This run uses the IHP SG13G2 PDK with a modified .lib file. The gates' delay, capacitance and power values were changed, so the results differ from those of the original IHP SG13G2. The other PDK files (.lef, .gds, wire RC) are unchanged.

**src/rtl/nonce_pkg.sv**
```systemverilog
// Shared constants and types for the nonce buffer serial result link.
// The transmitter (buffer) and receiver both frame data with these values.
package nonce_pkg;
    localparam int unsigned NONCE_W_DEF = 32;
    localparam logic        START_BIT   = 1'b1;
    localparam logic        STOP_BIT    = 1'b0;
    localparam int unsigned BITCNT_W    = $clog2(NONCE_W_DEF);

    typedef enum logic [1:0] {
        IDLE,
        SHIFT,
        STOP,
        HOLD
    } rx_state_t;
endpackage

```
**src/rtl/nonce_rx_shifter.sv**
```systemverilog
// Deserialiser for the nonce link: writes each incoming bit at the position
// given by the bit counter (LSB first) and flags the last data bit.
module nonce_rx_shifter
    import nonce_pkg::*;
#(
    parameter int unsigned NONCE_W = NONCE_W_DEF
) (
    input  logic               clk,
    input  logic               rst,
    input  logic               clear,
    input  logic               shift_en,
    input  logic               bit_i,
    output logic [NONCE_W-1:0] data_o,
    output logic               done
);
    localparam int unsigned CW   = (NONCE_W > 1) ? $clog2(NONCE_W) : 1;
    localparam logic [CW-1:0] LAST = CW'(NONCE_W - 1);

    logic [CW-1:0]      cnt_q, cnt_d;
    logic [NONCE_W-1:0] data_q, data_d;

    always_comb begin
        cnt_d  = cnt_q;
        data_d = data_q;
        if (clear) begin
            cnt_d = '0;
        end else if (shift_en) begin
            data_d[cnt_q] = bit_i;
            cnt_d         = cnt_q + CW'(1);
        end
    end

    always_ff @(posedge clk) begin
        if (rst) begin
            cnt_q  <= '0;
            data_q <= '0;
        end else begin
            cnt_q  <= cnt_d;
            data_q <= data_d;
        end
    end

    assign data_o = data_q;
    assign done   = shift_en && (cnt_q == LAST);
endmodule

```
**src/rtl/nonce_receiver.sv**
```systemverilog
// Reader side of the nonce buffer serial link: frames, holds and acks each
// nonce, latches buffer overflow and keeps saturating good/bad frame counts.
module nonce_receiver
    import nonce_pkg::*;
#(
    parameter int unsigned NONCE_W = NONCE_W_DEF,
    parameter int unsigned CNT_W   = 16
) (
    input  logic               clk,
    input  logic               rst,
    input  logic               nonce_i,
    input  logic               overflow_i,
    output logic               readready,
    output logic [NONCE_W-1:0] nonce_o,
    output logic               nonce_valid,
    input  logic               nonce_ack,
    output logic               overflow_seen,
    output logic               framing_err,
    output logic [CNT_W-1:0]   good_frames,
    output logic [CNT_W-1:0]   bad_frames
);
    rx_state_t          state_q, state_d;
    logic               ready_q, ready_d;
    logic [NONCE_W-1:0] hold_q, hold_d;
    logic               ovf_q, ovf_d;
    logic               ferr_q, ferr_d;
    logic [CNT_W-1:0]   good_q, good_d;
    logic [CNT_W-1:0]   bad_q, bad_d;

    logic               sh_clear, sh_en, sh_done;
    logic [NONCE_W-1:0] sh_data;

    nonce_rx_shifter #(.NONCE_W(NONCE_W)) u_shifter (
        .clk      (clk),
        .rst      (rst),
        .clear    (sh_clear),
        .shift_en (sh_en),
        .bit_i    (nonce_i),
        .data_o   (sh_data),
        .done     (sh_done)
    );

    always_comb begin
        state_d  = state_q;
        hold_d   = hold_q;
        ferr_d   = ferr_q;
        good_d   = good_q;
        bad_d    = bad_q;
        ovf_d    = ovf_q | overflow_i;
        sh_clear = 1'b0;
        sh_en    = 1'b0;
        unique case (state_q)
            IDLE: begin
                sh_clear = 1'b1;
                // The line is only meaningful once readready has been presented.
                if (ready_q && (nonce_i == START_BIT)) state_d = SHIFT;
            end
            SHIFT: begin
                sh_en = 1'b1;
                if (sh_done) state_d = STOP;
            end
            STOP: begin
                if (nonce_i == STOP_BIT) begin
                    hold_d  = sh_data;
                    good_d  = (good_q == '1) ? good_q : good_q + CNT_W'(1);
                    state_d = HOLD;
                end else begin
                    ferr_d  = 1'b1;
                    bad_d   = (bad_q == '1) ? bad_q : bad_q + CNT_W'(1);
                    state_d = IDLE;
                end
            end
            HOLD: begin
                if (nonce_ack) state_d = IDLE;
            end
            default: state_d = IDLE;
        endcase
        ready_d = (state_d != HOLD);
    end

    always_ff @(posedge clk) begin
        if (rst) begin
            state_q <= IDLE;
            ready_q <= 1'b0;
            hold_q  <= '0;
            ovf_q   <= 1'b0;
            ferr_q  <= 1'b0;
            good_q  <= '0;
            bad_q   <= '0;
        end else begin
            state_q <= state_d;
            ready_q <= ready_d;
            hold_q  <= hold_d;
            ovf_q   <= ovf_d;
            ferr_q  <= ferr_d;
            good_q  <= good_d;
            bad_q   <= bad_d;
        end
    end

    assign readready     = ready_q;
    assign nonce_valid   = (state_q == HOLD);
    assign nonce_o       = hold_q;
    assign overflow_seen = ovf_q;
    assign framing_err   = ferr_q;
    assign good_frames   = good_q;
    assign bad_frames    = bad_q;
endmodule

```
**config.mk**
```make
export PLATFORM = ihp-sg13g2
export DESIGN_NAME = nonce_receiver
export DESIGN_NICKNAME = d
export VERILOG_FILES = /design/src/rtl/nonce_pkg.sv /design/src/rtl/nonce_rx_shifter.sv /design/src/rtl/nonce_receiver.sv
export SDC_FILE = /design/constraint.sdc
export NUM_CORES = 1
export LEC_CHECK = 0
export BUFFER_PORTS_ARGS = -buffer_cell sg13g2_buf_2
export CORE_UTILIZATION = 45
export DETAILED_ROUTE_END_ITERATION = 6
export GPL_TIMING_DRIVEN = 0
export LIB_FILES = /design/modified/sg13g2_stdcell_typ_1p20V_25C.lib
export PLACE_DENSITY = 0.72
export SLEW_MARGIN = 30
export SYNTH_ARGS = -nofsm -noshare
export SYNTH_HDL_FRONTEND = slang
export SYNTH_SLANG_ARGS = --single-unit
```
**constraint.sdc**
```tcl
create_clock -name clk -period 1.81 [get_ports clk]
set_input_delay 0.181 -clock clk [delete_from_list [all_inputs] [get_ports clk]]
set_output_delay 0.181 -clock clk [all_outputs]
set_load 0.01 [all_outputs]
```
**ihp-sg13g2_excerpts/config.mk**
```make
# From ihp-sg13g2/config.mk (excerpt)
# The design's config.mk overrides what is set with ?=.
export DONT_USE_CELLS += \
sg13g2_lgcp_1 \
sg13g2_sighold \
sg13g2_slgcp_1 \
sg13g2_dfrbp_2
export IO_PLACER_V ?= Metal2
export IO_PLACER_H ?= Metal3
export CORE_MARGIN ?= 17.5
export PLACE_DENSITY ?= 0.65
export MIN_ROUTING_LAYER    ?= Metal2
export MAX_ROUTING_LAYER    ?= Metal5
```
**ihp-sg13g2_excerpts/tech.lef**
```lef
# From ihp-sg13g2/lef/sg13g2_tech.lef (excerpt)
LAYER Metal1
  TYPE ROUTING ;
  DIRECTION HORIZONTAL ;
  PITCH 0.42 ;
  WIDTH 0.16 ;
END Metal1
LAYER Metal2
  TYPE ROUTING ;
  DIRECTION VERTICAL ;
  PITCH 0.48 ;
  WIDTH 0.20 ;
END Metal2
LAYER Metal3
  TYPE ROUTING ;
  DIRECTION HORIZONTAL ;
  PITCH 0.42 ;
  WIDTH 0.20 ;
END Metal3
LAYER Metal4
  TYPE ROUTING ;
  DIRECTION VERTICAL ;
  PITCH 0.48 ;
  WIDTH 0.20 ;
END Metal4
LAYER Metal5
  TYPE ROUTING ;
  DIRECTION HORIZONTAL ;
  PITCH 0.42 ;
  WIDTH 0.20 ;
END Metal5
# From ihp-sg13g2/lef/sg13g2_stdcell.lef (excerpt)
SITE CoreSite
  CLASS CORE ;
  SIZE 0.48 BY 3.78 ;
END CoreSite
```
**ihp-sg13g2_excerpts/setRC.tcl**
```tcl
# From ihp-sg13g2/setRC.tcl (excerpt)
# kohm/um and pF/um, for estimates until the routed wires are extracted.
set_layer_rc -layer Metal2 -resistance 2.53519E-03 -capacitance 1.69121E-04
set_layer_rc -layer Metal3 -resistance 1.54329E-03 -capacitance 1.82832E-04
set_layer_rc -layer Metal4 -resistance 6.31424E-04 -capacitance 1.66454E-04
set_layer_rc -layer Metal5 -resistance 6.84051E-04 -capacitance 8.57431E-05
set_wire_rc -signal -resistance 2.07259E-03 -capacitance 1.73072E-04
set_wire_rc -clock -resistance 2.48603E-03 -capacitance 1.44812E-04
```
**ihp-sg13g2_excerpts/modified/cells.lib**
```liberty
/* modified .lib (not the original values) */
/* Excerpt of the modified library that the flow read. It holds, for a selection of cell families,
   the type with the most total area after synthesis of run 1. It also covers part of the worst
   setup path after synthesis of run 1. Delay tables are given for some arcs of that path, cut to
   the rows and columns near its slews and loads. Of an arc's conditions, only those that set its
   delay on the path are kept. The other tables are samples, cut to their first index points. Other
   cells, attributes and tables are omitted. */
/* /design/modified/sg13g2_stdcell_typ_1p20V_25C.lib (modified) */
library (sg13g2_stdcell_typ_1p20V_25C) {
  delay_model : table_lookup;
  capacitive_load_unit (1,pf);
  leakage_power_unit : "1pW";
  time_unit : "1ns";
  voltage_unit : "1V";
  nom_voltage : 1.2;
  power_lut_template (POWER_7x7ds1) {
    variable_1 : input_transition_time;
    variable_2 : total_output_net_capacitance;
  }
  lu_table_template (TIMING_DELAY_7x7ds1) {
    variable_1 : input_net_transition;
    variable_2 : total_output_net_capacitance;
  }
  power_lut_template (passive_POWER_7x1ds1) {
    variable_1 : input_transition_time;
  }
  cell (sg13g2_a21oi_1) {
    area : 9.072;
    cell_leakage_power : 106.464;
    pin (Y) {
      direction : "output";
      function : "!((A1*A2)+B1)";
      timing () {
        related_pin : "A1";
        timing_sense : negative_unate;
        timing_type : combinational;
        cell_rise (TIMING_DELAY_7x7ds1) {
          index_1 ("0.0186, 0.0966, 0.174");
          index_2 ("0.001, 0.0234, 0.039");
          values ( \
            "0.0788091, 0.300221, 0.451476", \
            "0.122048, 0.354752, 0.50672", \
            "0.145717, 0.400599, 0.554501" \
          );
        }
      }
      internal_power () {
        related_pin : "B1";
        rise_power (POWER_7x7ds1) {
          index_1 ("0.0186, 0.0966, 0.174");
          index_2 ("0.001, 0.0234");
          values ( \
            "0.00205045, 0.00245955", \
            "0.0019961, 0.00223201", \
            "0.0021369, 0.00216202" \
          );
        }
      }
    }
    pin (A1) {
      direction : "input";
      capacitance : 0.0030742;
      rise_capacitance : 0.00304564;
      fall_capacitance : 0.00310276;
    }
    pin (A2) {
      direction : "input";
      capacitance : 0.00311048;
      rise_capacitance : 0.00315774;
      fall_capacitance : 0.00306322;
    }
    pin (B1) {
      direction : "input";
      capacitance : 0.00293586;
      rise_capacitance : 0.00300778;
      fall_capacitance : 0.00286395;
    }
  }
  cell (sg13g2_and2_1) {
    area : 9.072;
    cell_leakage_power : 144.491;
    pin (X) {
      direction : "output";
      function : "(A*B)";
      timing () {
        related_pin : "A";
        timing_sense : positive_unate;
        timing_type : combinational;
        cell_rise (TIMING_DELAY_7x7ds1) {
          index_1 ("0.0186, 0.0966, 0.174");
          index_2 ("0.001, 0.0234");
          values ( \
            "0.0616567, 0.125626", \
            "0.0915931, 0.156468", \
            "0.111238, 0.176881" \
          );
        }
      }
    }
    pin (A) {
      direction : "input";
      capacitance : 0.00203405;
      rise_capacitance : 0.0020355;
      fall_capacitance : 0.00203259;
    }
    pin (B) {
      direction : "input";
      capacitance : 0.0020289;
      rise_capacitance : 0.0020716;
      fall_capacitance : 0.00198619;
    }
  }
  cell (sg13g2_buf_1) {
    area : 7.2576;
    cell_leakage_power : 86.0473;
    pin (X) {
      direction : "output";
      function : "A";
      timing () {
        related_pin : "A";
        timing_sense : positive_unate;
        timing_type : combinational;
        cell_fall (TIMING_DELAY_7x7ds1) {
          index_1 ("0.0186, 0.0966, 0.174");
          index_2 ("0.001, 0.0234");
          values ( \
            "0.0584951, 0.119759", \
            "0.0948842, 0.157771", \
            "0.117017, 0.181445" \
          );
        }
      }
    }
    pin (A) {
      direction : "input";
      capacitance : 0.00183335;
      rise_capacitance : 0.00185711;
      fall_capacitance : 0.00180958;
    }
  }
  cell (sg13g2_buf_2) {
    area : 9.072;
    pin (X) {
      direction : "output";
      function : "A";
      timing () {
        related_pin : "A";
        timing_sense : positive_unate;
        timing_type : combinational;
        cell_rise (TIMING_DELAY_7x7ds1) {
          index_1 ("0.0186, 0.0966");
          index_2 ("0.001, 0.0468");
          values ( \
            "0.0622358, 0.140084", \
            "0.103794, 0.182843" \
          );
        }
      }
    }
    pin (A) {
      direction : "input";
      capacitance : 0.0021216;
      rise_capacitance : 0.00215703;
      fall_capacitance : 0.00208617;
    }
  }
  cell (sg13g2_dfrbpq_1) {
    area : 48.9888;
    cell_leakage_power : 265.468;
    pin (Q) {
      direction : "output";
      function : "IQ";
      timing () {
        related_pin : "CLK";
        timing_sense : non_unate;
        timing_type : rising_edge;
        cell_rise (TIMING_DELAY_7x7ds1) {
          index_1 ("0.0186, 0.0966, 0.174");
          index_2 ("0.001, 0.0234, 0.039");
          values ( \
            "0.232905, 0.330118, 0.394659", \
            "0.288886, 0.386956, 0.45167", \
            "0.327132, 0.425023, 0.48972" \
          );
        }
      }
    }
    pin (CLK) {
      direction : "input";
      capacitance : 0.00304665;
      rise_capacitance : 0.00326629;
      fall_capacitance : 0.0027904;
      internal_power () {
        rise_power (passive_POWER_7x1ds1) {
          index_1 ("0.0186, 0.0966");
          values ( \
            "0.0134771, 0.0130058" \
          );
        }
      }
    }
    pin (D) {
      direction : "input";
      capacitance : 0.00156158;
      rise_capacitance : 0.00155048;
      fall_capacitance : 0.00157269;
    }
    pin (RESET_B) {
      direction : "input";
      capacitance : 0.00559533;
      rise_capacitance : 0.00560625;
      fall_capacitance : 0.00558622;
    }
    ff (IQ,IQN) {
      clear : "RESET_B'";
      clocked_on : "CLK";
      next_state : "D";
    }
  }
  cell (sg13g2_inv_1) {
    area : 5.4432;
    cell_leakage_power : 52.2927;
    pin (Y) {
      direction : "output";
      function : "!(A)";
      timing () {
        related_pin : "A";
        timing_sense : negative_unate;
        timing_type : combinational;
        cell_rise (TIMING_DELAY_7x7ds1) {
          index_1 ("0.0186, 0.0966");
          index_2 ("0.001, 0.0234");
          values ( \
            "0.0252946, 0.104423", \
            "0.0489951, 0.156676" \
          );
        }
      }
    }
    pin (A) {
      direction : "input";
      capacitance : 0.0029248;
      rise_capacitance : 0.00297758;
      fall_capacitance : 0.00287202;
    }
  }
  cell (sg13g2_mux2_1) {
    area : 18.144;
    cell_leakage_power : 182.291;
    pin (X) {
      direction : "output";
      function : "(!S*A0)+(S*A1)";
      timing () {
        related_pin : "S";
        timing_sense : negative_unate;
        timing_type : combinational;
        when : "(A0 * !A1)";
        cell_fall (TIMING_DELAY_7x7ds1) {
          index_1 ("0.174, 0.3294, 0.6408");
          index_2 ("0.001, 0.0234");
          values ( \
            "0.32662, 0.437969", \
            "0.378192, 0.489699", \
            "0.453625, 0.565173" \
          );
        }
      }
    }
    pin (A0) {
      direction : "input";
      capacitance : 0.00205761;
      rise_capacitance : 0.00208903;
      fall_capacitance : 0.00202618;
    }
    pin (A1) {
      direction : "input";
      capacitance : 0.00213461;
      rise_capacitance : 0.00216591;
      fall_capacitance : 0.00210332;
    }
    pin (S) {
      direction : "input";
      capacitance : 0.00373723;
      rise_capacitance : 0.00377148;
      fall_capacitance : 0.00370298;
    }
  }
  cell (sg13g2_nand2_1) {
    area : 7.2576;
    cell_leakage_power : 84.4954;
    pin (Y) {
      direction : "output";
      function : "!(A*B)";
      internal_power () {
        related_pin : "B";
        rise_power (POWER_7x7ds1) {
          index_1 ("0.0186, 0.0966");
          index_2 ("0.001, 0.0234, 0.039");
          values ( \
            "0.00178388, 0.0019188, 0.00189623", \
            "0.00164437, 0.00179431, 0.00179907" \
          );
        }
      }
    }
    pin (A) {
      direction : "input";
      capacitance : 0.00239532;
      rise_capacitance : 0.00242994;
      fall_capacitance : 0.0023607;
    }
    pin (B) {
      direction : "input";
      capacitance : 0.00247184;
      rise_capacitance : 0.0025697;
      fall_capacitance : 0.00237397;
    }
  }
  cell (sg13g2_nand4_1) {
    area : 10.8864;
    pin (Y) {
      direction : "output";
      function : "!(A*B*C*D)";
      timing () {
        related_pin : "C";
        timing_sense : negative_unate;
        timing_type : combinational;
        cell_fall (TIMING_DELAY_7x7ds1) {
          index_1 ("0.0186, 0.0966");
          index_2 ("0.001, 0.0234");
          values ( \
            "0.138582, 0.44995", \
            "0.18347, 0.502429" \
          );
        }
      }
    }
    pin (A) {
      direction : "input";
      capacitance : 0.00238295;
      rise_capacitance : 0.00240905;
      fall_capacitance : 0.00235685;
    }
    pin (B) {
      direction : "input";
      capacitance : 0.00249858;
      rise_capacitance : 0.00257879;
      fall_capacitance : 0.00241836;
    }
    pin (C) {
      direction : "input";
      capacitance : 0.00251413;
      rise_capacitance : 0.00260489;
      fall_capacitance : 0.00242337;
    }
    pin (D) {
      direction : "input";
      capacitance : 0.00248945;
      rise_capacitance : 0.00259065;
      fall_capacitance : 0.00238826;
    }
  }
  cell (sg13g2_nor3_1) {
    area : 9.072;
    cell_leakage_power : 54.1979;
    pin (Y) {
      direction : "output";
      function : "!(A+B+C)";
    }
    pin (A) {
      direction : "input";
      capacitance : 0.00249911;
      rise_capacitance : 0.00246521;
      fall_capacitance : 0.00253301;
    }
    pin (B) {
      direction : "input";
      capacitance : 0.00250848;
      rise_capacitance : 0.0025005;
      fall_capacitance : 0.00251646;
    }
    pin (C) {
      direction : "input";
      capacitance : 0.00240597;
      rise_capacitance : 0.00247023;
      fall_capacitance : 0.00234171;
    }
  }
  cell (sg13g2_nor4_1) {
    area : 10.8864;
    pin (Y) {
      direction : "output";
      function : "!(A+B+C+D)";
      timing () {
        related_pin : "D";
        timing_sense : negative_unate;
        timing_type : combinational;
        cell_rise (TIMING_DELAY_7x7ds1) {
          index_1 ("0.0186, 0.0966");
          index_2 ("0.001, 0.0234, 0.039");
          values ( \
            "0.101934, 0.487178, 0.749452", \
            "0.136909, 0.523609, 0.787108" \
          );
        }
      }
    }
    pin (A) {
      direction : "input";
      capacitance : 0.002479;
      rise_capacitance : 0.00245049;
      fall_capacitance : 0.0025075;
    }
    pin (B) {
      direction : "input";
      capacitance : 0.00249249;
      rise_capacitance : 0.00248491;
      fall_capacitance : 0.00250006;
    }
    pin (C) {
      direction : "input";
      capacitance : 0.00246703;
      rise_capacitance : 0.00247852;
      fall_capacitance : 0.00245554;
    }
    pin (D) {
      direction : "input";
      capacitance : 0.00235105;
      rise_capacitance : 0.0024273;
      fall_capacitance : 0.00227481;
    }
  }
  cell (sg13g2_o21ai_1) {
    area : 9.072;
    cell_leakage_power : 65.8528;
    pin (Y) {
      direction : "output";
      function : "!((A1+A2)*B1)";
      timing () {
        related_pin : "A1";
        timing_sense : negative_unate;
        timing_type : combinational;
        cell_rise (TIMING_DELAY_7x7ds1) {
          index_1 ("0.0186, 0.0966, 0.174");
          index_2 ("0.001, 0.0234");
          values ( \
            "0.0808782, 0.270589", \
            "0.115371, 0.309799", \
            "0.1378, 0.343356" \
          );
        }
      }
    }
    pin (A1) {
      direction : "input";
      capacitance : 0.00320297;
      rise_capacitance : 0.00329097;
      fall_capacitance : 0.00311497;
    }
    pin (A2) {
      direction : "input";
      capacitance : 0.00317357;
      rise_capacitance : 0.00335116;
      fall_capacitance : 0.00299598;
    }
    pin (B1) {
      direction : "input";
      capacitance : 0.00304915;
      rise_capacitance : 0.00313464;
      fall_capacitance : 0.00296366;
    }
  }
  cell (sg13g2_or3_1) {
    area : 12.7008;
    cell_leakage_power : 85.3461;
    pin (X) {
      direction : "output";
      function : "(A+B+C)";
      timing () {
        related_pin : "B";
        timing_sense : positive_unate;
        timing_type : combinational;
        cell_fall (TIMING_DELAY_7x7ds1) {
          index_1 ("0.0186, 0.0966");
          index_2 ("0.001, 0.0234");
          values ( \
            "0.172944, 0.274177", \
            "0.210967, 0.312561" \
          );
        }
      }
    }
    pin (A) {
      direction : "input";
      capacitance : 0.00264611;
      rise_capacitance : 0.00265691;
      fall_capacitance : 0.00263533;
    }
    pin (B) {
      direction : "input";
      capacitance : 0.00257818;
      rise_capacitance : 0.00261567;
      fall_capacitance : 0.0025407;
    }
    pin (C) {
      direction : "input";
      capacitance : 0.00245114;
      rise_capacitance : 0.00254938;
      fall_capacitance : 0.00235292;
    }
  }
  cell (sg13g2_tiehi) {
    area : 7.2576;
    cell_leakage_power : 31.9364;
    pin (L_HI) {
      direction : "output";
      function : "1";
    }
  }
  cell (sg13g2_xnor2_1) {
    area : 14.5152;
    cell_leakage_power : 210.348;
    pin (Y) {
      direction : "output";
      function : "!(A^B)";
      timing () {
        related_pin : "A";
        timing_sense : non_unate;
        timing_type : combinational;
        cell_rise (TIMING_DELAY_7x7ds1) {
          index_1 ("0.0186, 0.0966");
          index_2 ("0.001, 0.0234");
          values ( \
            "0.084314, 0.288943", \
            "0.127004, 0.338804" \
          );
        }
      }
    }
    pin (A) {
      direction : "input";
      capacitance : 0.00517205;
      rise_capacitance : 0.00520258;
      fall_capacitance : 0.00514151;
    }
    pin (B) {
      direction : "input";
      capacitance : 0.00468125;
      rise_capacitance : 0.00470084;
      fall_capacitance : 0.00466165;
    }
  }
}
```
The following results are with the modified .lib, not the original.
=== Cells and area after synthesis of run 1, for the excerpt's cell types ===
{| class="wikitable"
|+ Instances and area
! library cell !! number !! area of all instances (um2)
|-
| dfrbpq_1 || 106 || 5192.8
|-
| a21oi_1 || 90 || 816.5
|-
| nand2_1 || 95 || 689.5
|-
| buf_1 || 55 || 399.2
|-
| o21ai_1 || 34 || 308.4
|-
| nor3_1 || 31 || 281.2
|-
| mux2_1 || 9 || 163.3
|-
| and2_1 || 11 || 99.8
|-
| inv_1 || 18 || 98.0
|-
| nand4_1 || 8 || 87.1
|-
| buf_2 || 6 || 54.4
|-
| nor4_1 || 4 || 43.5
|-
| or3_1 || 3 || 38.1
|-
| xnor2_1 || 2 || 29.0
|-
| tiehi || 1 || 7.3
|-
| other types (19) || 141 || 1487.7
|-
| total || 614 || 9795.8
|}

=== Cell delays on the worst setup path before layout of run 1 ===
OpenSTA, ideal clock, no wires.

* Path type: register -> register
* Launch clock arrival: 0.0000 ns

{| class="wikitable"
|+ Arc by arc
! library cell !! pins !! edge in and out !! slew at the input (ns) !! load (pF) !! cell delay (ns)
|-
| dfrbpq_1 || CLK -> Q || rise -> rise || 0.0000 || 0.0122 || 0.2679
|-
| buf_2 || A -> X || rise -> rise || 0.0894 || 0.0145 || 0.1232
|-
| nand4_1 || C -> Y || rise -> fall || 0.0485 || 0.0018 || 0.1672
|-
| buf_1 || A -> X || fall -> fall || 0.1311 || 0.0171 || 0.1504
|-
| or3_1 || B -> X || fall -> fall || 0.0703 || 0.0018 || 0.2018
|-
| buf_1 || A -> X || fall -> fall || 0.0444 || 0.0122 || 0.1013
|-
| nor4_1 || D -> Y || fall -> rise || 0.0527 || 0.0063 || 0.2080
|-
| mux2_1 || S -> X || rise -> fall || 0.2422 || 0.0016 || 0.3521
|}

* Data arrival time: 1.5720 ns
* Required time: 1.6164 ns
* Slack: 0.0445 ns

The following results are with the modified .lib, not the original.
==> results of run 1 <==
report_power, final:
part | internal, uW | switching (uW) | total, uW
combinational | 36.6 | 94.3 | 131
clock | 1430 | 658 | 2080
sequential | 3880 | 3.52 | 3880
worst max path at each step:
stage | startpoint | end | slack, ps
floorplan | bad_frames[3]$_SDFFE_PP0P_ | bad_frames[12]$_SDFFE_PP0P_ | 40
global placement | state_q[1]$_SDFF_PP0_ | good_frames[12]$_SDFFE_PP0P_ | -180
detailed placement | nonce_i | bad_frames[12]$_SDFFE_PP0P_ | -370
CTS | state_q[0]$_SDFF_PP0_ | bad_frames[12]$_SDFFE_PP0P_ | -20
global route | good_frames[11]$_SDFFE_PP0P_ | good_frames[0]$_SDFFE_PP0P_ | -70
finish | state_q[0]$_SDFF_PP0_ | good_frames[12]$_SDFFE_PP0P_ | 90
Yosys cell counts:
cell / number
nor4_2: 2
buf_2: 6
inv_1: 18
nand2b_1: 14
or4_1: 2
nand3_1: 35
or2_1: 3
and3_1: 4
nor4_1: 4
buf_1: 55
a21o_1: 2
xnor2_1: 2
or3_1: 3
nand3b_1: 7
and4_1: 6
dfrbpq_1: 106
or3_2: 1
buf_4: 1
nand4_1: 8
buf_16: 2
tiehi: 1
nor3_1: 31
a221oi_1: 4
o21ai_1: 34
nor2b_1: 17
and2_1: 11
a22oi_1: 4
a21oi_1: 90
a21oi_2: 1
nor3_2: 4
nand2_1: 95
mux2_1: 9
nor2_2: 1
nor2_1: 31
cell families after synthesis:
family	after synthesis	share of synthesized area, %
buf+inv	82	6.705
compound gates	135	12.93
flops	106	53.01
simple gates	279	25.32
other cells	1	0.07409
mux	9	1.667
xor+xnor	2	0.2964
state kept, by name, indices dropped and copies added, names as in the netlist:
register,count
nonce_o,32
state_q,2
readready,1
framing_err,1
u_shifter.data_o,32
overflow_seen,1
good_frames,16
u_shifter.cnt_q,5
bad_frames,16
metal layers:
metal	up-vias	part of all wire, %	global-route usage, %
Metal5	-	0	0
Metal4	0	4.0	0.1616
Metal3	125	42	12.63
Metal2	2231	54	21.48
Metal1	2592	-	-
area by class of cell:
| type | count | area share, % |
|---|---|---|
| sequential | 106 | 40.42 |
| multi-input combinational | 425 | 32.22 |
| timing repair buffer | 136 | 9.551 |
| clock buffer | 23 | 6.504 |
| tie | 106 | 5.982 |
| buffer | 62 | 4.543 |
| inverter | 18 | 0.7760 |
through the flow:
stage          setup WS [ps]  hold slack, ps  std cells
3_5_place_dp          -371.9           453.8        823
3_3_place_gp          -182.1           427.3        790
5_1_grt               -68.48           149.0        876
4_1_cts               -17.23           128.1        867
2_1_floorplan          44.48           343.4        719
6_report               86.13           138.3        876
critical path: stages, from the launching register on:
cell,delay (ps)
dfrbpq_1,250
buf_4,90
buf_8,90
nor2b_2,70
buf_2,130
nand4_1,160
buf_2,160
nor4_2,250
mux2_1,340
repair_timing:
item | 4_1_cts | 5_1_grt
cloned | 0 | 0
resized for setup | 21 | 54
setup buffers | 22 | 12
pin swaps | 12 | 17
setup endpoints to repair | 84 | 81
==> impl_metrics.json, run 1 <==
{
  "routed-wl-metal3_um": 8536,
  "cts.sinks": 106,
  "synth_top_cells_by_area": "dfrbpq_1 (53%), a21oi_1 (8.3%), nand2_1 (7.0%), buf_1 (4.1%), nand3_1 (3.2%)",
  "global_route.usage.total_pct": 8.318,
  "setup.worst_path.end_class": "flop",
  "placed_area_um2": 11440,
  "initialDrtViolationCount": 240,
  "drt_pass1_iterations": 4,
  "fill_cells": 1103,
  "cts-buffers-inserted": 17,
  "tritoncts": "built",
  "warning_count_from_the_yosys_run": 1,
  "finalSetupTns_ps": 0,
  "ys_seq_elements": 106,
  "reg2reg_setup_slack_ps": 90,
  "via_per_inst": 5.648,
  "drc_errors": 0,
  "timing.hold.worst_path_depth": 3,
  "setup_repair_after_global_routing_missed_its_margin": "true",
  "cts_max_level": 4,
  "design_power_total_uw": 6096,
  "final.setup_skew_ps": 6.187,
  "drv_fanout": 1,
  "fmaxAchievable_mhz": 580.1,
  "vias": 4948,
  "synthesized_area_um2": 9796,
  "die_area_um2": 33320,
  "violations": "fanout limit",
  "die_boundary_width_um": 182.5,
  "mostFrequentLayoutCell": "tiehi",
  "setup_violations": 0,
  "worstSetupStartpointType": "flop",
  "hold_path_startpoint": "overflow_i",
  "nets_finish": 877,
  "yosysTopAreaCellShare_pct": 53.01,
  "layout_common_cells": "tiehi (106), dfrbpq_1 (103), buf_2 (97)",
  "num_antenna_cells": 0,
  "final_util_pct": 60.96,
  "crit_fanout": 8,
  "worst_ir_drop_vdd_uv": 12710,
  "synthesized_area_divided_by_synthesized_cell_count_um2": 15.95,
  "ctsLongestPathBuffers": 2,
  "beginning_of_the_worst_register_to_register_path": "state_q[0]$_SDFF_PP0_",
  "cts.clk_slew.worst_paths_ps": 30,
  "hold-path-endpoint": "overflow_seen$_SDFF_PP0_",
  "post_synth_inst_count": 614,
  "detailroute.wirelength.metal4_um": 810,
  "maxCapViolCount": 0,
  "finalHoldViolCount": 0,
  "post_cts_hold_buffer_count": 0,
  "synth_cell_types": 34,
  "design_area_um2": 12860,
  "power_per_cell_area_nw_per_um2": 474.0,
  "initial_core_util_pct": 46.43,
  "slew-limit-headroom_pct": 88.01,
  "root_buffer": "buf_8",
  "seqCellArea_um2": 5198,
  "worst_r2r_dst": "good_frames[12]$_SDFFE_PP0P_",
  "fin_crit_sh_pct": 95.24,
  "synthDominantAreaCellType": "dfrbpq_1",
  "critical_path_class": "flop to flop",
  "ports_placed_on_the_boundary": 73,
  "core_area_um2": 21100,
  "avgRoutedWirePerCell_um": 23.25,
  "synth.yosys.seq_area_share_pct": 53.01,
  "area_used_by_multi_input_combinational_logic_um2": 4144,
  "detail_route.wirelength.metal2_um": 11020,
  "detailed_placer_s_ending_hpwl_um": 15150,
  "buffer_ports.inserted": 71,
  "route.final.wire_length_um": 20370,
  "worst_r2r_path_depth": 8,
  "maximum_number_of_pins_on_one_net_before_global_route_repair": 17,
  "worstHoldPathType": "input port to flop",
  "p_leak_uw": 0.3484,
  "num_tap_cells": 0,
  "grt_first_pass_wirelength_um": 31960,
  "drtAntennaViolNets": 0,
  "die_h_um": 182.5,
  "area.growth.synth_to_final_pct": 31.28,
  "first_global_vias": 4949,
  "row_count": 38,
  "grt_overflow": 0,
  "arrival_ps": 1850,
  "outcome": "complete, but fails checks",
  "antenna_found_initial": 0,
  "layout_min_cycle_time_ps": 1724,
  "worstPathRequired_ps": 1930,
  "slew_viol_final": 0,
  "gp_congestion": 0.4951,
  "worstMarginPinSlew_ps": 300.7,
  "insertion_delay_ps": 310,
  "share_of_final_layout_standard_cells_stronger_than_drive_strength_1_pct": 20.66
}
Power figures use the tool's default switching activity.
==> run 2, diff against run 1 <==
Settings changed: CORE_MARGIN set to 22.
The following results are with the modified .lib, not the original.
==> run 2 against run 1 <==
The run still ends with fanout limit unresolved. Maximum frequency decreased by 3.4%. Critical path depth unchanged. Global-route usage decreased by 0.70 points. Sequential share of layout area increased by 0.17 points. First-iteration DRC count increased by 2.5%. Via count increased by 0.91%. Register-to-register slack got worse by 60 ps. Critical endpoint is now bad_frames[11]$_SDFFE_PP0P_.
==> impl_metrics.json, run 2 (synthesis gave the netlist of run 1 again) <==
{
  "cts.clk_slew.worst_paths_ps": 30,
  "drc_errors": 0,
  "setup_violations": 0,
  "first_global_vias": 5034,
  "detailroute.wirelength.metal4_um": 617,
  "worst_r2r_dst": "bad_frames[11]$_SDFFE_PP0P_",
  "setup_slack_ps": 24.64,
  "die_h_um": 191.5,
  "row_count": 38,
  "area.growth.synth_to_final_pct": 30.64,
  "critical_path_class": "flop to flop",
  "grt_first_pass_wirelength_um": 32100,
  "p_leak_uw": 0.3509,
  "worstPathRequired_ps": 1910,
  "worst_ir_drop_vdd_uv": 16380,
  "maxCapViolCount": 0,
  "route.final.wire_length_um": 20720,
  "core_area_um2": 21170,
  "pre_cts_setup_slack_ps": -408.8,
  "violations": "fanout limit",
  "critPathMaxStageDelay_ps": 310,
  "outcome": "complete, but fails checks",
  "final.setup_skew_ps": 11.84,
  "initial_core_util_pct": 46.28,
  "reg2reg_setup_slack_ps": 20,
  "arrival_ps": 1880,
  "finalHoldViolCount": 0,
  "vias": 4993,
  "detailed_placer_s_ending_hpwl_um": 15460,
  "fmaxAchievable_mhz": 560.1,
  "worstHoldPathType": "input port to flop",
  "root_buffer": "buf_8",
  "initialDrtViolationCount": 246,
  "detail_route.wirelength.metal2_um": 11490,
  "layout_min_cycle_time_ps": 1785,
  "placedCellCount": 823,
  "nets_finish": 880,
  "design_area_um2": 12800,
  "setup.worst_path.end_class": "flop",
  "cts.sinks": 106,
  "seqCellArea_um2": 5195,
  "worstSetupStartpointType": "flop",
  "ctsLongestPathBuffers": 2,
  "slew-limit-headroom_pct": 86.83,
  "share_of_final_layout_standard_cells_stronger_than_drive_strength_1_pct": 18.66,
  "cts_max_level": 4,
  "drt_pass1_iterations": 4,
  "routed-wl-metal3_um": 8595,
  "post_cts_hold_buffer_count": 0,
  "placed_area_um2": 11440,
  "hold_path_startpoint": "overflow_i",
  "path_buf_inv": 4,
  "ports_placed_on_the_boundary": 73,
  "drtAntennaViolNets": 0,
  "fill_cells": 1112,
  "antenna_found_initial": 0,
  "worstMarginPinSlew_ps": 330.1,
  "maximum_number_of_pins_on_one_net_before_global_route_repair": 17,
  "timing.critical_path.cells": "buf_8 -> nand3b_1 -> buf_2 -> buf_1 -> buf_1 -> nor4_1 -> a21oi_1 -> nor3_2",
  "tritoncts": "built",
  "grt_overflow": 0,
  "area_used_by_multi_input_combinational_logic_um2": 4086,
  "die_boundary_width_um": 191.5,
  "num_antenna_cells": 0,
  "family_with_the_most_delay_on_the_worst_path": "simple AND/OR/NAND/NOR gates",
  "setup_repair_after_global_routing_missed_its_margin": "true",
  "layoutNonFillerInstCount": 879,
  "avgRoutedWirePerCell_um": 23.57,
  "gp_congestion": 0.4988,
  "critical-path-top-cell-by-count": "buf_1",
  "buffer_ports.inserted": 71,
  "crit_fanout": 7,
  "drv_fanout": 1,
  "fin_crit_sh_pct": 98.64,
  "global_route.usage.total_pct": 7.620,
  "cts-buffers-inserted": 17,
  "timing.hold.worst_path_depth": 3,
  "mostFrequentLayoutCell": "tiehi",
  "power_per_cell_area_nw_per_um2": 476.5,
  "worst_r2r_path_depth": 8,
  "hold-path-endpoint": "overflow_seen$_SDFF_PP0_",
  "die_area_um2": 36690,
  "layout_common_cells": "tiehi (106), dfrbpq_1 (105), buf_2 (98)",
  "slew_viol_final": 0,
  "via_per_inst": 5.680,
  "insertion_delay_ps": 310,
  "num_tap_cells": 0,
  "design_power_total_uw": 6097,
  "timing.critical_path.slowest_stage_cell": "a21oi_1",
  "beginning_of_the_worst_register_to_register_path": "state_q[0]$_SDFF_PP0_"
}
run 2: report_power, final:
part | internal, uW | switching [uW]
combinational | 36.1 | 93.2
sequential | 3880 | 4.32
clock | 1430 | 660
total | 5340 | 757
run 2: worst max path at each step:
stage                               start  slack, ps                            to  cells after the start
3_3_place_gp        state_q[1]$_SDFF_PP0_       -160  good_frames[12]$_SDFFE_PP0P_                      5
2_1_floorplan  bad_frames[3]$_SDFFE_PP0P_         40   bad_frames[12]$_SDFFE_PP0P_                      7
5_1_grt             state_q[0]$_SDFF_PP0_        -50   bad_frames[11]$_SDFFE_PP0P_                     10
6_report            state_q[0]$_SDFF_PP0_         20   bad_frames[11]$_SDFFE_PP0P_                      8
4_1_cts             state_q[0]$_SDFF_PP0_        -20   bad_frames[12]$_SDFFE_PP0P_                      7
3_5_place_dp                      nonce_i       -410   bad_frames[12]$_SDFFE_PP0P_                      9
run 2: metal layers:
layer | vias up | global-route usage (%) | part of all wire (%)
Metal1 | 2605 | - | -
Metal2 | 2256 | 20.10 | 55
Metal3 | 130 | 11.39 | 41
Metal4 | 2 | 0 | 3.0
Metal5 | - | 0 | 0.097
run 2: cell type report:
type | count | share of cell area, %
multi-input combinational | 425 | 31.93
sequential | 106 | 40.59
timing repair buffer | 139 | 9.868
buffer | 62 | 4.296
tie | 106 | 6.012
clock buffer | 23 | 6.536
inverter | 18 | 0.7656
run 2: repair_timing:
| action | in CTS | in global routing |
|---|---|---|
| endpoints found under the setup margin | 86 | 79 |
| gates resized for setup | 21 | 36 |
| hold endpoints to repair | 0 | 0 |
| setup buffers | 24 | 12 |
| pin swaps | 11 | 22 |
run 2: stage by stage:
stage / TNS [ps] / hold WS (ps) / utilization, %
3_5_place_dp: -9480 / 459.1 / 54.05
2_1_floorplan: 0 / 343.4 / -
5_1_grt: -301.3 / 170.6 / 60.46
3_3_place_gp: -1575 / 425.8 / 52.92
4_1_cts: -20.81 / 122.3 / 59.22
6_report: 0 / 131.2 / 60.46
run 2: worst register-to-register path: cells and delay by family, from the launching register on:
family | cells | stage delay (ps)
buffers and inverters | 4 | 380
AND/OR/NAND/NOR | 3 | 610
flip-flops | 1 | 280
AO/OA/AOI/OAI | 1 | 310
==> run 3, diff against run 2 <==
Settings changed: GPL_TIMING_DRIVEN 0 to not set, PLACE_DENSITY 0.72 to 0.74.
The following results are with the modified .lib, not the original.
==> run 3 against run 2 <==
The run still ends with fanout limit unresolved. Core utilization down 2.4 points. Wire length down 9.3%. First-iteration DRC count up 7.7%. Clock-buffer cell count unchanged. Critical path depth down 1. Critical path type unchanged. Critical endpoint is now bad_frames[12]$_SDFFE_PP0P_.
==> impl_metrics.json, run 3 (synthesis gave the netlist of run 1 again) <==
{
  "maximum_number_of_pins_on_one_net_before_global_route_repair": 17,
  "beginning_of_the_worst_register_to_register_path": "state_q[1]$_SDFF_PP0_",
  "first_global_vias": 4863,
  "avgRoutedWirePerCell_um": 22.12,
  "num_antenna_cells": 0,
  "core_area_um2": 21170,
  "detail_route.wirelength.metal2_um": 10600,
  "antenna_found_initial": 0,
  "grt_overflow": 0,
  "setup.worst_path.end_class": "flop",
  "layout_min_cycle_time_ps": 1721,
  "gr-usage-metal3_pct": 10.43,
  "maxCapViolCount": 0,
  "grt_use_metal4_pct": 0.06140,
  "die_h_um": 191.5,
  "seqPwrFrac_pct": 64.0,
  "via_per_inst": 5.633,
  "global_route.usage.total_pct": 6.960,
  "pre_cts_setup_slack_ps": 11.06,
  "ctsLongestPathBuffers": 2,
  "family_with_the_most_delay_on_the_worst_path": "simple AND/OR/NAND/NOR gates",
  "initialDrtViolationCount": 265,
  "final.setup_skew_ps": 12.86,
  "p_sw_share_pct": 12.11,
  "p_leak_uw": 0.3592,
  "cts.sinks": 106,
  "cp-endpoint": "bad_frames[12]$_SDFFE_PP0P_",
  "area.growth.synth_to_final_pct": 25.39,
  "worst_ir_drop_vdd_uv": 7251,
  "worstSetupPathDepth": 7,
  "violations": "fanout limit",
  "fmaxAchievable_mhz": 581.2,
  "nets_finish": 851,
  "fin_crit_sh_pct": 95.06,
  "critical-path-top-cell-by-count": "buf_1",
  "timing.critical_path.slowest_stage_cell": "mux2_1",
  "tritoncts": "built",
  "detailroute.wirelength.metal4_um": 404,
  "routed-wl-metal3_um": 7795,
  "reg2reg_setup_slack_ps": 90,
  "grt.metal2_usage_pct": 18.27,
  "worst_r2r_dst": "bad_frames[12]$_SDFFE_PP0P_",
  "finalSetupTns_ps": 0,
  "insertion_delay_ps": 310,
  "grt_first_pass_wirelength_um": 30090,
  "worstHoldPathType": "input port to flop",
  "drc_errors": 0,
  "detailed_placer_s_ending_hpwl_um": 14620,
  "die_boundary_width_um": 191.5,
  "globalRoute.busiestLayer": "Metal2",
  "drtAntennaViolNets": 0,
  "setup_violations": 0,
  "outcome": "complete, but fails checks",
  "internal_power_uw": 5330,
  "gp_congestion": 0.4993,
  "timing.critical_path.cells": "buf_1 -> nand3b_1 -> buf_1 -> or3_1 -> buf_1 -> nor4_2 -> mux2_1",
  "drv_fanout": 1,
  "slew_viol_final": 0,
  "slew-limit-headroom_pct": 88.83,
  "cts_max_level": 4,
  "setup_slack_ps": 89.48,
  "finalHoldViolCount": 0,
  "fraction_of_power_consumed_by_combinational_cells_pct": 1.8,
  "power_per_cell_area_nw_per_um2": 493.8,
  "startpoint": "state_q[1]$_SDFF_PP0_",
  "arrival_ps": 1830,
  "cts.clk_slew.worst_paths_ps": 30,
  "layout_common_cells": "dfrbpq_1 (106), tiehi (106), nand2_1 (95)",
  "worst_r2r_path_depth": 7,
  "ports_placed_on_the_boundary": 73,
  "crit_fanout": 4,
  "worstSetupStartpointType": "flop",
  "vias": 4788,
  "root_buffer": "buf_8",
  "row_count": 38,
  "initial_core_util_pct": 46.28,
  "num_tap_cells": 0,
  "design_power_total_uw": 6065,
  "die_area_um2": 36690,
  "critical_path_class": "flop to flop",
  "worstMarginPinSlew_ps": 280.1,
  "share_of_final_layout_standard_cells_stronger_than_drive_strength_1_pct": 14.00,
  "drt_pass1_iterations": 4,
  "buffer_ports.inserted": 72,
  "worstPathRequired_ps": 1920,
  "critPathMaxStageDelay_ps": 350,
  "setup_repair_after_global_routing_missed_its_margin": "true",
  "p_sw_uw": 734.6,
  "clock_power_share_pct": 34.1,
  "cts-buffers-inserted": 17,
  "route.final.wire_length_um": 18800,
  "path_buf_inv": 3
}
[run 3: cell types whose count changed in the layout (fill, tap and decap cells not counted), sizes merged]
cell  delta
buf     -29
[run 3: cell type report]
cell class,instances,area [um2]
fill,1170,8883
clock buffer,23,836.4
multi-input combinational,425,3993
tie,106,769.3
inverter,18,97.98
timing repair buffer,172,1393
sequential,106,5193
[run 3: repair_timing]
item	4_1_cts	5_1_grt
hold endpoints to repair	0	0
hold buffers	0	0
gates resized for setup	0	12
setup endpoints to repair	1	60
pin swaps	1	12
setup buffers	2	15
[run 3: tightest hold or removal path: cells and delay by family]
kind	cells	cell delay (ps)
buf+inv	1	60
simple gates	2	120
[run 3: metal layers]
layer   vias up  share of wire, %
Metal1     2531                 -
Metal2     2175                56
Metal3       82                41
Metal4        0               2.1
Metal5        -                 0
[run 3: per-stage QoR]
stage | utilization (%) | instances | hold WS [ps] | instance area, um2
floorplan | - | 719 | 343.4 | 10560
global placement | 53.17 | 810 | 427.2 | 11250
detailed placement | 53.17 | 810 | 431.9 | 11250
CTS | 57.20 | 835 | 89.19 | 12110
global route | 58.03 | 850 | 76.94 | 12280
finish | 58.03 | 850 | 108.7 | 12280
[run 3: worst min-delay path by stage]
stage               start  depth (start not counted)  slack, ps                        to
6_report       overflow_i                          3        110  overflow_seen$_SDFF_PP0_
5_1_grt        overflow_i                          3         80  overflow_seen$_SDFF_PP0_
4_1_cts        overflow_i                          3         90  overflow_seen$_SDFF_PP0_
3_5_place_dp   overflow_i                          3        430  overflow_seen$_SDFF_PP0_
3_3_place_gp   overflow_i                          3        430  overflow_seen$_SDFF_PP0_
2_1_floorplan  overflow_i                          2        340  overflow_seen$_SDFF_PP0_
[run 3: power by group through the flow]
| stage | registers (uW) | logic, uW | clock network [uW] |
|---|---|---|---|
| after global routing | 3880 | 126 | 2190 |
| after CTS | 3880 | 106 | 2110 |
| final | 3880 | 111 | 2070 |
| after floorplan | 3920 | 74.2 | 0 |
| after detailed placement | 3920 | 106 | 0 |
| after global placement | 3920 | 103 | 0 |
